## config.mk

```make
export PLATFORM = ihp-sg13g2
export DESIGN_NAME = decode_stage
export DESIGN_NICKNAME = d
export VERILOG_FILES = /design/src/rtl/decode_stage.sv
export SDC_FILE = /design/constraint.sdc
export NUM_CORES = 1
export LEC_CHECK = 0
export BUFFER_PORTS_ARGS = -buffer_cell sg13g2_buf_2
export CORE_ASPECT_RATIO = 0.8
export CORE_UTILIZATION = 57
export CTS_CLUSTER_DIAMETER = 60
export DETAILED_ROUTE_END_ITERATION = 16
export HOLD_SLACK_MARGIN = 0.06
export PLACE_DENSITY_LB_ADDON = 0.12
export SLEW_MARGIN = 20
export SYNTH_ARGS = -nofsm -noshare
export SYNTH_HDL_FRONTEND = slang
export SYNTH_SLANG_ARGS = --single-unit
```

## constraint.sdc

```tcl
create_clock -name clk_pi -period 7.1 [get_ports clk_pi]
set_input_delay 1.775 -clock clk_pi [delete_from_list [all_inputs] [get_ports clk_pi]]
set_output_delay 1.775 -clock clk_pi [all_outputs]
set_load 0.03 [all_outputs]
```

## src/rtl/decode_stage.sv

```systemverilog
// decode_stage: registered, valid/ready instruction decode stage.
// Output register plus one skid register; sticky halt and accepted-instruction counter.
// Optional build macro DECODE_ILLEGAL_EN: flag undefined opcodes / control words as illegal
// and halt on them; otherwise they decode as nop.
module decode_stage #(
    parameter int unsigned REG_ADDR_W = 3,
    parameter int unsigned IMM_W      = 12,
    parameter int unsigned CNT_W      = 16
) (
    input  logic                  clk_pi,
    input  logic                  reset_pi,
    input  logic [4+IMM_W-1:0]    instr_pi,
    input  logic                  in_valid_pi,
    output logic                  in_ready_po,
    output logic                  out_valid_po,
    input  logic                  out_ready_pi,
    output logic [2:0]            alu_func_po,
    output logic [REG_ADDR_W-1:0] dest_reg_po,
    output logic [REG_ADDR_W-1:0] src1_reg_po,
    output logic [REG_ADDR_W-1:0] src2_reg_po,
    output logic [IMM_W-1:0]      immediate_po,
    output logic [18:0]           op_flags_po,
    output logic                  halted_po,
    output logic [CNT_W-1:0]      instr_count_po
);

    localparam int unsigned INSTR_W   = 4 + IMM_W;
    localparam int unsigned R         = REG_ADDR_W;
    localparam int unsigned NUM_FLAGS = 19;

    localparam int unsigned FL_ARITH2  = 0;
    localparam int unsigned FL_ARITH1  = 1;
    localparam int unsigned FL_MOVI_LO = 2;
    localparam int unsigned FL_MOVI_HI = 3;
    localparam int unsigned FL_ADDI    = 4;
    localparam int unsigned FL_SUBI    = 5;
    localparam int unsigned FL_LOAD    = 6;
    localparam int unsigned FL_STORE   = 7;
    localparam int unsigned FL_BEQ     = 8;
    localparam int unsigned FL_BGE     = 9;
    localparam int unsigned FL_BLE     = 10;
    localparam int unsigned FL_BC      = 11;
    localparam int unsigned FL_JUMP    = 12;
    localparam int unsigned FL_STC     = 13;
    localparam int unsigned FL_STB     = 14;
    localparam int unsigned FL_HALT    = 15;
    localparam int unsigned FL_RST     = 16;
    localparam int unsigned FL_NOP     = 17;
    localparam int unsigned FL_ILLEGAL = 18;

    // 0xA repeated across the immediate: every odd bit set.
    function automatic logic [IMM_W-1:0] rst_pattern();
        logic [IMM_W-1:0] p;
        p = '0;
        for (int i = 1; i < int'(IMM_W); i += 2) begin
            p[i] = 1'b1;
        end
        return p;
    endfunction

    localparam logic [IMM_W-1:0] CTL_STC  = IMM_W'(1);
    localparam logic [IMM_W-1:0] CTL_STB  = IMM_W'(2);
    localparam logic [IMM_W-1:0] CTL_HALT = {IMM_W{1'b1}};
    localparam logic [IMM_W-1:0] CTL_RST  = rst_pattern();

    typedef struct packed {
        logic [2:0]           alu;
        logic [R-1:0]         dest;
        logic [R-1:0]         src1;
        logic [R-1:0]         src2;
        logic [IMM_W-1:0]     imm;
        logic [NUM_FLAGS-1:0] flags;
    } bundle_t;

    logic [3:0]       opcode;
    logic [IMM_W-1:0] imm_f;
    bundle_t          dec;
    logic             halt_c;

    bundle_t          out_q, out_d;
    bundle_t          skid_q, skid_d;
    logic             out_valid_q, out_valid_d;
    logic             skid_valid_q, skid_valid_d;
    logic             halted_q, halted_d;
    logic             in_ready_q, in_ready_d;
    logic [CNT_W-1:0] count_q, count_d;
    logic             accept;
    logic             drain;

    assign opcode = instr_pi[INSTR_W-1 -: 4];
    assign imm_f  = instr_pi[IMM_W-1:0];

    // Decode the incoming word into fields and a one-hot class.
    always_comb begin
        dec       = '0;
        halt_c    = 1'b0;
        dec.alu   = imm_f[2:0];
        dec.dest  = imm_f[IMM_W-1 -: R];
        dec.src1  = imm_f[IMM_W-1-R -: R];
        dec.src2  = imm_f[IMM_W-1-2*R -: R];
        dec.imm   = imm_f;
        dec.flags[FL_ILLEGAL] = 1'b0;
        case (opcode)
            4'h0: dec.flags[FL_NOP]    = 1'b1;
            4'h1: dec.flags[FL_ARITH2] = 1'b1;
            4'h2: dec.flags[FL_ARITH1] = 1'b1;
            4'h3: begin
                if (imm_f[IMM_W-1-R]) dec.flags[FL_MOVI_HI] = 1'b1;
                else                  dec.flags[FL_MOVI_LO] = 1'b1;
            end
            4'h4: dec.flags[FL_ADDI]  = 1'b1;
            4'h5: dec.flags[FL_SUBI]  = 1'b1;
            4'h6: dec.flags[FL_LOAD]  = 1'b1;
            4'h7: dec.flags[FL_STORE] = 1'b1;
            4'h8, 4'h9, 4'hA, 4'hB: begin
                // Branches compare dest-field against src1-field registers.
                dec.src1 = imm_f[IMM_W-1 -: R];
                dec.src2 = imm_f[IMM_W-1-R -: R];
                case (opcode)
                    4'h8:    dec.flags[FL_BEQ] = 1'b1;
                    4'h9:    dec.flags[FL_BGE] = 1'b1;
                    4'hA:    dec.flags[FL_BLE] = 1'b1;
                    default: dec.flags[FL_BC]  = 1'b1;
                endcase
            end
            4'hC: dec.flags[FL_JUMP] = 1'b1;
            4'hF: begin
                if (imm_f == CTL_STC) begin
                    dec.flags[FL_STC] = 1'b1;
                end else if (imm_f == CTL_STB) begin
                    dec.flags[FL_STB] = 1'b1;
                end else if (imm_f == CTL_RST) begin
                    dec.flags[FL_RST] = 1'b1;
                end else if (imm_f == CTL_HALT) begin
                    dec.flags[FL_HALT] = 1'b1;
                    halt_c = 1'b1;
                end else begin
`ifdef DECODE_ILLEGAL_EN
                    dec.flags[FL_ILLEGAL] = 1'b1;
                    halt_c = 1'b1;
`else
                    dec.flags[FL_NOP] = 1'b1;
`endif
                end
            end
            default: begin
`ifdef DECODE_ILLEGAL_EN
                dec.flags[FL_ILLEGAL] = 1'b1;
                halt_c = 1'b1;
`else
                dec.flags[FL_NOP] = 1'b1;
`endif
            end
        endcase
    end

    assign accept = in_valid_pi && in_ready_q;
    assign drain  = out_valid_q && out_ready_pi;

    // Next state of the two-entry queue, halt latch, counter and registered ready.
    always_comb begin
        out_valid_d  = out_valid_q;
        out_d        = out_q;
        skid_valid_d = skid_valid_q;
        skid_d       = skid_q;
        halted_d     = halted_q;
        count_d      = count_q;

        if (accept) begin
            count_d = count_q + CNT_W'(1);
            if (halt_c) halted_d = 1'b1;
        end

        if (!out_valid_q || drain) begin
            if (skid_valid_q) begin
                out_valid_d  = 1'b1;
                out_d        = skid_q;
                skid_valid_d = 1'b0;
            end else if (accept) begin
                out_valid_d = 1'b1;
                out_d       = dec;
            end else begin
                out_valid_d = 1'b0;
            end
        end else if (accept) begin
            skid_valid_d = 1'b1;
            skid_d       = dec;
        end

        in_ready_d = !skid_valid_d && !halted_d;
    end

    // State registers; reset discards any pending bundles.
    always_ff @(posedge clk_pi or posedge reset_pi) begin
        if (reset_pi) begin
            out_q        <= '0;
            skid_q       <= '0;
            out_valid_q  <= 1'b0;
            skid_valid_q <= 1'b0;
            halted_q     <= 1'b0;
            in_ready_q   <= 1'b0;
            count_q      <= '0;
        end else begin
            out_q        <= out_d;
            skid_q       <= skid_d;
            out_valid_q  <= out_valid_d;
            skid_valid_q <= skid_valid_d;
            halted_q     <= halted_d;
            in_ready_q   <= in_ready_d;
            count_q      <= count_d;
        end
    end

    assign in_ready_po    = in_ready_q;
    assign out_valid_po   = out_valid_q;
    assign alu_func_po    = out_q.alu;
    assign dest_reg_po    = out_q.dest;
    assign src1_reg_po    = out_q.src1;
    assign src2_reg_po    = out_q.src2;
    assign immediate_po   = out_q.imm;
    assign op_flags_po    = out_q.flags;
    assign halted_po      = halted_q;
    assign instr_count_po = count_q;

endmodule

```

Yosys cells after proc, flatten, opt, wreduce, memory -nomap -nowiden
Index checks and enable logic that the tools add are counted.

$add $sub $neg: 1. Eq/ne operators: 17. Muxes and demuxes: 38. Bitwise operators: 1. Reductions and logical operators: 13.

Operators by type and width (count): two-way mux 43 bit (2); two-way mux 1 bit (29); equality test 12 bit (second input constant) (2); equality test 4 bit (second input constant) (6); adder 16 x 1 -> 16 bit (second input constant) (1); equality test 4 x 3 -> 1 bit (second input constant) (4); equality test 12 x 1 -> 1 bit (second input constant) (1); equality test 12 x 2 -> 1 bit (second input constant) (1); two-way mux 4 bit (3); OR reduction 12 bit (1); equality test 4 x 2 -> 1 bit (second input constant) (2); two-way mux 6 bit (1); equality test 4 x 1 -> 1 bit (second input constant) (1); AND reduction 2 bit (2); OR reduction 4 bit (1); logical AND 1 bit (3); logical NOT 1 bit (3); two-way mux 3 bit (1); OR reduction 3 bit (1); two-way mux 2 bit (1); case mux 1 bit (2 select lines) (1); nonzero test 2 bit (1); logical OR 1 bit (1); NOT 1 bit (1).

Register bits after elaboration: 105. Input port bits: 20. Output and inout bits: 62. Word-level logic and storage cells: 87.

Longest topological paths before layout
Gate-level depths: netlist of run 1.

Depth in word-level cells: 10. Gate-level depth with buffers: 8. Gate-level depth less buffers: 5.

Least setup slack after synthesis of run 1
Ideal clock, no wire load.

Path type: input to register. Start point: input port in_valid_pi. End point: register count_q[15] (netlist: instr_count_po[15]). Setup time: 0.126 ns. Data arrival time: 2.566 ns. Required time: 6.974 ns. Path slack: 4.408 ns. Stages on the path: 6. Path buffers: 1. Path through: and4_1 buf_4 nand3_1 nor3_2 nand3_1 xnor2_1.

Cells in the longest elaborated chain, start to end: 1.

RTL lines: from (decl) (RTL line 13) `input logic in_valid_pi,`; logical AND 1 bit (RTL line 157) `assign accept = in_valid_pi && in_ready_q;`; to (signal assigned) (RTL line 210) `count_q <= count_d;`; to (decl) (RTL line 86) `logic [CNT_W-1:0] count_q, count_d;`.

No other way between the ends. A chain may end at the register's enable or synchronous reset.

Worst setup path in the final report of run 1
Start point: input port in_valid_pi. End point: register out_q, in the netlist op_flags_po[10].

Cells in the longest elaborated chain, start to end: 3.

RTL lines: logical AND 1 bit (RTL line 157); nonzero test 2 bit (no line); AND reduction 2 bit (no line); to (signal assigned) (RTL line 204) `out_q <= out_d;`; to (decl) (RTL line 80) `bundle_t out_q, out_d;`.

No other way between the ends.

==> impl_metrics.yaml, run 1 <==
pwr:
  p_total_mw: 1.02
  p_int_uw: 875
  combPwrFrac: 0.028
  power_switching_share: 0.143
  p_leak_nw: 317
  pwr-share-clk: 0.292
  irDropWorstVdd_mv: 2.44
  p_seq_frac: 0.680
  powerDensity_nw_per_um2: 115
  p_sw_uw: 146
clock_tree:
  cts_buffers: 17
  clkLatencyLatePin_ns: 0.34
  cts_tree: "done"
  clk_pin_slew_worst_paths_ns: 0.04
  cts_resized: 0
  cts_sinks: 92
  clk_path_buf_depth: 2
  postCtsHoldBufs: 0
  cts-root-buf: "buf_4"
  postCtsSetupBuffers: 0
  htree_levels: 4
global_route:
  grt_pass1_vias: 3573
  overflow: 0
  grt_max_degree: 17
  grt_use_total: 0.0878
  grt_first_pass_wirelength_um: 22900
  antenna_found_initial: 0
setup_path:
  critPathKind: "input port to flop"
  cp-end-kind: "flop"
  worst_ep_required_time_ns: 7.31
  r2r_slack_ns: 5.61
  cp-start-kind: "input port"
  cp_max_fo: 8
  worstPathArrival_ns: 2.97
final_layout:
  n_fill_cell: 651
  final_area_um2: 8890
  synthToLayoutAreaGrowth_pct: 16.0
  final_cell_mix: "dfrbpq_1, buf_2, nand2_1"
  utilization: 0.675
  layout_commonest_cell: "dfrbpq_1"
  antennaDiodeCount: 0
  drive_gt1_frac: 0.183
  final_nets: 553
  instances_no_fill: 535
synthesis:
  synth_area_um2: 7660
  netlist.area_leader.share: 0.588
  synthesis.nets: 440
  yosysSeqAreaShare: 0.588
  synth_cell_type_count: 24
  netlist_instances: 420
  yosys.area.top_type: "dfrbpq_1"
  ys_ff_latch: 92
  ys_top_cells_by_area: "dfrbpq_1, o21ai_1, nand2_1"
  yosysWarningCount: 1
  avgSynthCellArea_um2: 18.2
placed_design:
  placed_cell_area_um2: 8480
  dp_slack_ns: 4.00
  io_buffers: 80
  dp.cells: 514
  dp_hpwl_um: 11000
  gp_congestion: 0.472
route:
  drc: 0
  drt-initial-drc-count: 170
  via_per_inst: 6.26
  post_drt_wl_per_cell_um: 26.7
  vias: 3351
  drt_first_pass_iters: 4
  drt_wl_total_um: 14300
  dr_wl_metal3_um: 6480
  antenna_left: 0
  wl_metal4_um: 463
  wl_metal2_um: 7330
floorplan:
  fp.dieH_um: 139
  start_util: 0.582
  die_w_um: 165
  std_cell_rows: 27
  io_pins: 82
  core_um2: 13200
  die_area_um2: 22800
  taps: 0
sta:
  whs_ns: 0.282
  timing.final.crit_share: 0.389
  setup_ws_ns: 4.34
  clock_skew_ns: 0.00293
  finalSetupViolCount: 0
  relSlewSlack: 0.869
  tightest_slew_ns: 0.329
  rsz0062_at_grt: "false"
  finalMaxSlewViolations: 0
  fmax_mhz: 362
  hold_violations: 0
  min_period_ns: 2.76
  drv_fanout: 1
  setup_tns_ns: 0
run:
  cap_violations: 0
outcome:
  violations: "fanout limit"
  outcome: "finished, violations left"
min_path:
  min_path_type: "flop to flop"
==> cells by family after synthesis <==
logic type      Yosys count  share of synthesized area
buf+inv                  48                     0.0445
xor+xnor                 16                     0.0303
simple gates            144                      0.164
compound gates           98                      0.123
flops                    92                      0.588
mux                      21                     0.0497
other cells               1                   0.000947
==> path summary, 6_finish.rpt <==
| path | start | end | depth (start not counted) |
|---|---|---|---|
| max in group asynchronous | reset_pi | src1_reg_po[1] | 6 |
| worst max-delay path | in_valid_pi | op_flags_po[10] | 9 |
| worst min register to register | instr_count_po[15] | instr_count_po[15] | 1 |
| min in group asynchronous | reset_pi | instr_count_po[3] | 2 |
| worst min-delay path | instr_count_po[15] | instr_count_po[15] | 1 |
| worst max register to register | in_ready_po | op_flags_po[10] | 8 |
==> per-layer routing <==
metal   global-route usage  up-vias  part of all wire
Metal2               0.218     1537              0.51
Metal3               0.141       73              0.45
Metal5                   0        -                 0
Metal4                   0        0             0.032
Metal1                   -     1741                 -
==> cells in the mapped netlist <==
cell,count
and2_1,20
xor2_1,4
buf_4,1
nor4_1,14
nor2_1,10
o21ai_1,47
dfrbpq_1,92
nor3_1,14
tielo,1
buf_1,31
buf_2,4
nand3_1,5
nand2_1,57
xnor2_1,12
mux2_1,21
a21o_1,12
inv_1,12
nand2b_1,7
nor2b_1,3
nand4_1,9
a21oi_1,35
a22oi_1,4
and4_1,4
nor3_2,1
==> area by class of cell <==
class	instances	area, um^2	share of cell area
Clock buffer	17	392	0.0441
Clock inverter	4	21.8	0.00245
Inverter	12	65.3	0.00735
Multi-Input combinational cell	279	2810	0.316
Sequential cell	92	4510	0.507
Tie cell	1	7.26	0.000816
Timing Repair Buffer	130	1090	0.122
==> worst max-delay path: stages <==
cell and delay, ns:
buf_2 0.07, and2_1 0.11, o21ai_1 0.18, buf_1 0.21, buf_1 0.15, buf_1 0.17, buf_1 0.18, nand2_1 0.09
o21ai_1 0.04
==> flip-flops by register name, indices dropped and copies added (netlist names), 2 cells and up <==
register / count
skid_q: 36
op_flags_po: 18
instr_count_po: 16
immediate_po: 8
src1_reg_po: 3
src2_reg_po: 3
alu_func_po: 2
dest_reg_po: 2
==> power groups by stage <==
stage,registers [mW],clock network [mW],logic [mW]
floorplan,0.704,0,0.0158
CTS,0.695,0.305,0.0284
global placement,0.702,0,0.0275
finish,0.695,0.299,0.0283
detailed placement,0.702,0,0.0282
global route,0.694,0.324,0.0314
Note: power is estimated with default switching activity, not from simulation.
==> run 2, diff against run 1 <==
Settings changed: CORE_UTILIZATION 57 to 56.
Clock period 7.1 ns to 2.6 ns, I/O delays scaled along.
==> impl_metrics.yaml, run 2 (synthesis gave the netlist of run 1 again) <==
route:
  post_drt_wl_per_cell_um: 25.9
  wl_metal2_um: 7470
  via_per_inst: 6.15
  wl_metal4_um: 171
  antenna_left: 0
  dr_wl_metal3_um: 6240
  vias: 3294
  drt_first_pass_iters: 4
  drc: 0
  drt_wl_total_um: 13900
  drt-initial-drc-count: 209
sta:
  finalSetupViolCount: 0
  clock_skew_ns: 0.00579
  min_period_ns: 1.49
  relSlewSlack: 0.887
  fmax_mhz: 670
  finalMaxSlewViolations: 0
  hold_violations: 0
  timing.final.crit_share: 0.574
  setup_tns_ns: 0
  drv_fanout: 1
  tightest_slew_ns: 0.284
  rsz0062_at_grt: "false"
placed_design:
  placed_cell_area_um2: 8490
  dp_hpwl_um: 10900
  gp_congestion: 0.498
  io_buffers: 80
floorplan:
  io_pins: 82
  std_cell_rows: 27
  taps: 0
  die_w_um: 166
  fp.dieH_um: 140
  start_util: 0.577
  core_um2: 13300
  die_area_um2: 23200
min_path:
  min_path_type: "flop to flop"
  hold_depth: 1
run:
  cap_violations: 0
clock_tree:
  cts_tree: "done"
  postCtsSetupBuffers: 0
  cts_sinks: 92
  cts_resized: 0
  clkLatencyLatePin_ns: 0.34
  cts_buffers: 17
  postCtsHoldBufs: 0
  htree_levels: 4
  cts-root-buf: "buf_4"
  clk_path_buf_depth: 2
  clk_pin_slew_worst_paths_ns: 0.03
global_route:
  grt_max_degree: 17
  grt_pass1_vias: 3455
  grt_use_total: 0.0836
  grt_first_pass_wirelength_um: 22300
  antenna_found_initial: 0
  overflow: 0
setup_path:
  cp-start-kind: "input port"
  worst_ep_required_time_ns: 2.81
  critPathKind: "input port to flop"
  reg2regPathDepth: 7
  worstPathArrival_ns: 1.70
  r2r_slack_ns: 1.27
  cp-end-kind: "flop"
  cp_max_fo: 8
final_layout:
  largest_register: "skid_q"
  final_nets: 554
  largest_reg_flops: 36
  antennaDiodeCount: 0
  final_cell_mix: "dfrbpq_1, buf_2, nand2_1"
  drive_gt1_frac: 0.188
  layout_commonest_cell: "dfrbpq_1"
  final_area_um2: 8900
  n_fill_cell: 650
  synthToLayoutAreaGrowth_pct: 16.2
pwr:
  p_leak_nw: 323
  irDropWorstVdd_mv: 4.92
  powerDensity_nw_per_um2: 313
outcome:
  violations: "fanout limit"
  outcome: "finished, violations left"
==> run 2: cell type report <==
type	instances	area, um^2	share of cell area
clock buffer	17	392	0.0440
tie	1	7.26	0.000815
multi-input combinational	279	2810	0.315
inverter	12	65.3	0.00734
sequential	92	4510	0.506
clock inverter	4	21.8	0.00245
timing repair buffer	131	1100	0.124
==> run 2: stage by stage <==
step	util	power (mW)	setup slack, ns	hold slack, ns	cells
2_1_floorplan	-	1.97	0.154	0.261	420
3_5_place_dp	0.639	2.00	0.770	0.272	515
5_1_grt	0.671	2.86	1.01	0.293	536
6_report	0.671	2.79	1.11	0.277	536
3_3_place_gp	0.639	1.99	0.826	0.269	515
4_1_cts	0.671	2.80	1.12	0.281	536
==> run 2: layer usage <==
metal	GRT usage	share of wire	up-vias
Metal1	-	-	1739
Metal2	0.210	0.54	1508
Metal3	0.134	0.45	47
Metal4	0	0.012	0
Metal5	0	0	-
==> run 2: critical path, cell delays in order <==
cell	delay, ns
buf_2	0.07
and2_1	0.11
o21ai_1	0.16
buf_1	0.20
buf_1	0.18
buf_1	0.19
nand2_1	0.10
o21ai_1	0.05
==> run 2: path summary, 6_finish.rpt <==
path	start	to
min in group asynchronous	reset_pi	op_flags_po[6]
worst min-delay path	instr_count_po[15]	instr_count_po[15]
worst max-delay path	in_valid_pi	op_flags_po[9]
worst max register to register	in_ready_po	op_flags_po[9]
max in group asynchronous	reset_pi	immediate_po[7]
worst min register to register	instr_count_po[15]	instr_count_po[15]
==> run 2: power by group <==
group,total (mW),switching [mW],internal (mW)
sequential,1.90,0,1.90
clock,0.811,0.342,0.469
combinational,0.0788,0.0537,0.0250
total,2.79,0.396,2.39
==> run 3, diff against run 2 <==
Settings changed: CORE_UTILIZATION 56 to 50.
Clock period 2.6 ns to 1.3 ns, I/O delays scaled along.
==> impl_metrics.yaml, run 3 (synthesis gave the netlist of run 1 again) <==
pwr:
  p_int_mw: 4.79
  power_switching_share: 0.144
  p_sw_uw: 803
  pwr-share-clk: 0.291
  combPwrFrac: 0.031
  powerDensity_nw_per_um2: 608
  irDropWorstVdd_mv: 7.91
  p_seq_frac: 0.678
  p_total_mw: 5.60
  p_leak_nw: 391
final_layout:
  layout_commonest_cell: "dfrbpq_1"
  utilization: 0.632
  final_area_um2: 9210
  largest_register: "skid_q"
  final_nets: 582
  antennaDiodeCount: 0
  drive_gt1_frac: 0.211
  final_cell_mix: "dfrbpq_1, buf_2, buf_1"
  n_fill_cell: 730
  largest_reg_flops: 36
  synthToLayoutAreaGrowth_pct: 20.2
min_path:
  min_path_type: "input port to flop"
  hold_depth: 3
floorplan:
  die_w_um: 173
  taps: 0
  die_area_um2: 25300
  start_util: 0.526
  fp.dieH_um: 146
  io_pins: 82
  std_cell_rows: 28
  core_um2: 14600
setup_path:
  reg2regPathDepth: 7
  cp-start-kind: "flop"
  cp-end-kind: "flop"
  critPathKind: "flop to flop"
  rr_startpoint: "in_ready_po"
  endpoint: "op_flags_po[4]"
  rr_endpoint: "op_flags_po[4]"
  worst_ep_required_time_ns: 1.52
  cp_max_fo: 8
  crit_start: "in_ready_po"
  worstPathArrival_ns: 1.35
  r2r_slack_ns: 0.16
clock_tree:
  postCtsSetupBuffers: 0
  clkLatencyLatePin_ns: 0.34
  cts-root-buf: "buf_4"
  cts_resized: 0
  clk_path_buf_depth: 2
  clk_pin_slew_worst_paths_ns: 0.03
  postCtsHoldBufs: 0
  cts_tree: "done"
  cts_buffers: 17
  cts_sinks: 92
  htree_levels: 4
global_route:
  antenna_found_initial: 0
  grt_pass1_vias: 3610
  grt_max_degree: 17
  grt_first_pass_wirelength_um: 23400
  grt_use_total: 0.0800
  overflow: 0
route:
  drt_wl_total_um: 14500
  vias: 3384
  drt-initial-drc-count: 165
  drt_first_pass_iters: 4
  antenna_left: 0
  drc: 0
  via_per_inst: 6.00
  post_drt_wl_per_cell_um: 25.6
sta:
  finalMaxSlewViolations: 0
  tightest_slew_ns: 0.231
  finalSetupViolCount: 0
  drv_fanout: 1
  relSlewSlack: 0.908
  clock_skew_ns: 0.00511
  rsz0062_at_grt: "false"
  fmax_mhz: 878
  timing.final.crit_share: 0.876
  min_period_ns: 1.14
  whs_ns: 0.198
  setup_tns_ns: 0
  hold_violations: 0
placed_design:
  placed_cell_area_um2: 8800
  dp_hpwl_um: 11500
  io_buffers: 80
  gp_congestion: 0.503
outcome:
  violations: "fanout limit"
  outcome: "finished, violations left"
run:
  cap_violations: 0
==> run 3: critical path: stages (launching register included) <==
cell and delay (ns):
dfrbpq_1 0.20, and2_1 0.14, o21ai_1 0.14, buf_4 0.16
buf_8 0.08, buf_1 0.14, buf_1 0.10, o21ai_1 0.06
==> run 3: power groups by stage <==
stage          logic (mW)  clock network, mW  registers, mW
2_1_floorplan      0.0863                  0           3.84
3_3_place_gp        0.169                  0           3.84
3_5_place_dp        0.171                  0           3.84
6_report            0.171               1.63           3.80
5_1_grt             0.189               1.77           3.79
4_1_cts             0.172               1.67           3.79
==> run 3: metal layers <==
metal	up-vias	global-route usage	wire length [um]
Metal5	-	0	0
Metal4	0	0	170
Metal3	38	0.135	6840
Metal2	1547	0.191	7460
Metal1	1799	-	-
==> run 3: how the worst min path moves through the flow <==
stage	start	endpoint	slack (ns)
floorplan	skid_q[22]	skid_q[22]	0.26
detailed placement	src1_reg_po[0]	src1_reg_po[0]	0.28
finish	in_valid_pi	instr_count_po[0]	0.20
CTS	in_valid_pi	instr_count_po[0]	0.18
global route	in_valid_pi	instr_count_po[0]	0.17
global placement	instr_count_po[15]	instr_count_po[15]	0.27
==> run 3: cell type report <==
cell class	instances	area, um^2	share of cell area
repair buffers	159	1400	0.152
clock inverters	4	21.8	0.00236
clock buffers	17	392	0.0426
flip-flops and latches	92	4510	0.489
inverters	12	70.8	0.00768
multi-input cells	279	2810	0.305
tie cells	1	7.26	0.000788
==> run 3: stage by stage <==
step / worst slack (ns) / instances
2_1_floorplan: 0.0580 / 420
3_3_place_gp: 0.0532 / 542
3_5_place_dp: -0.0273 / 543
4_1_cts: 0.147 / 564
5_1_grt: 0.0230 / 564
6_report: 0.161 / 564
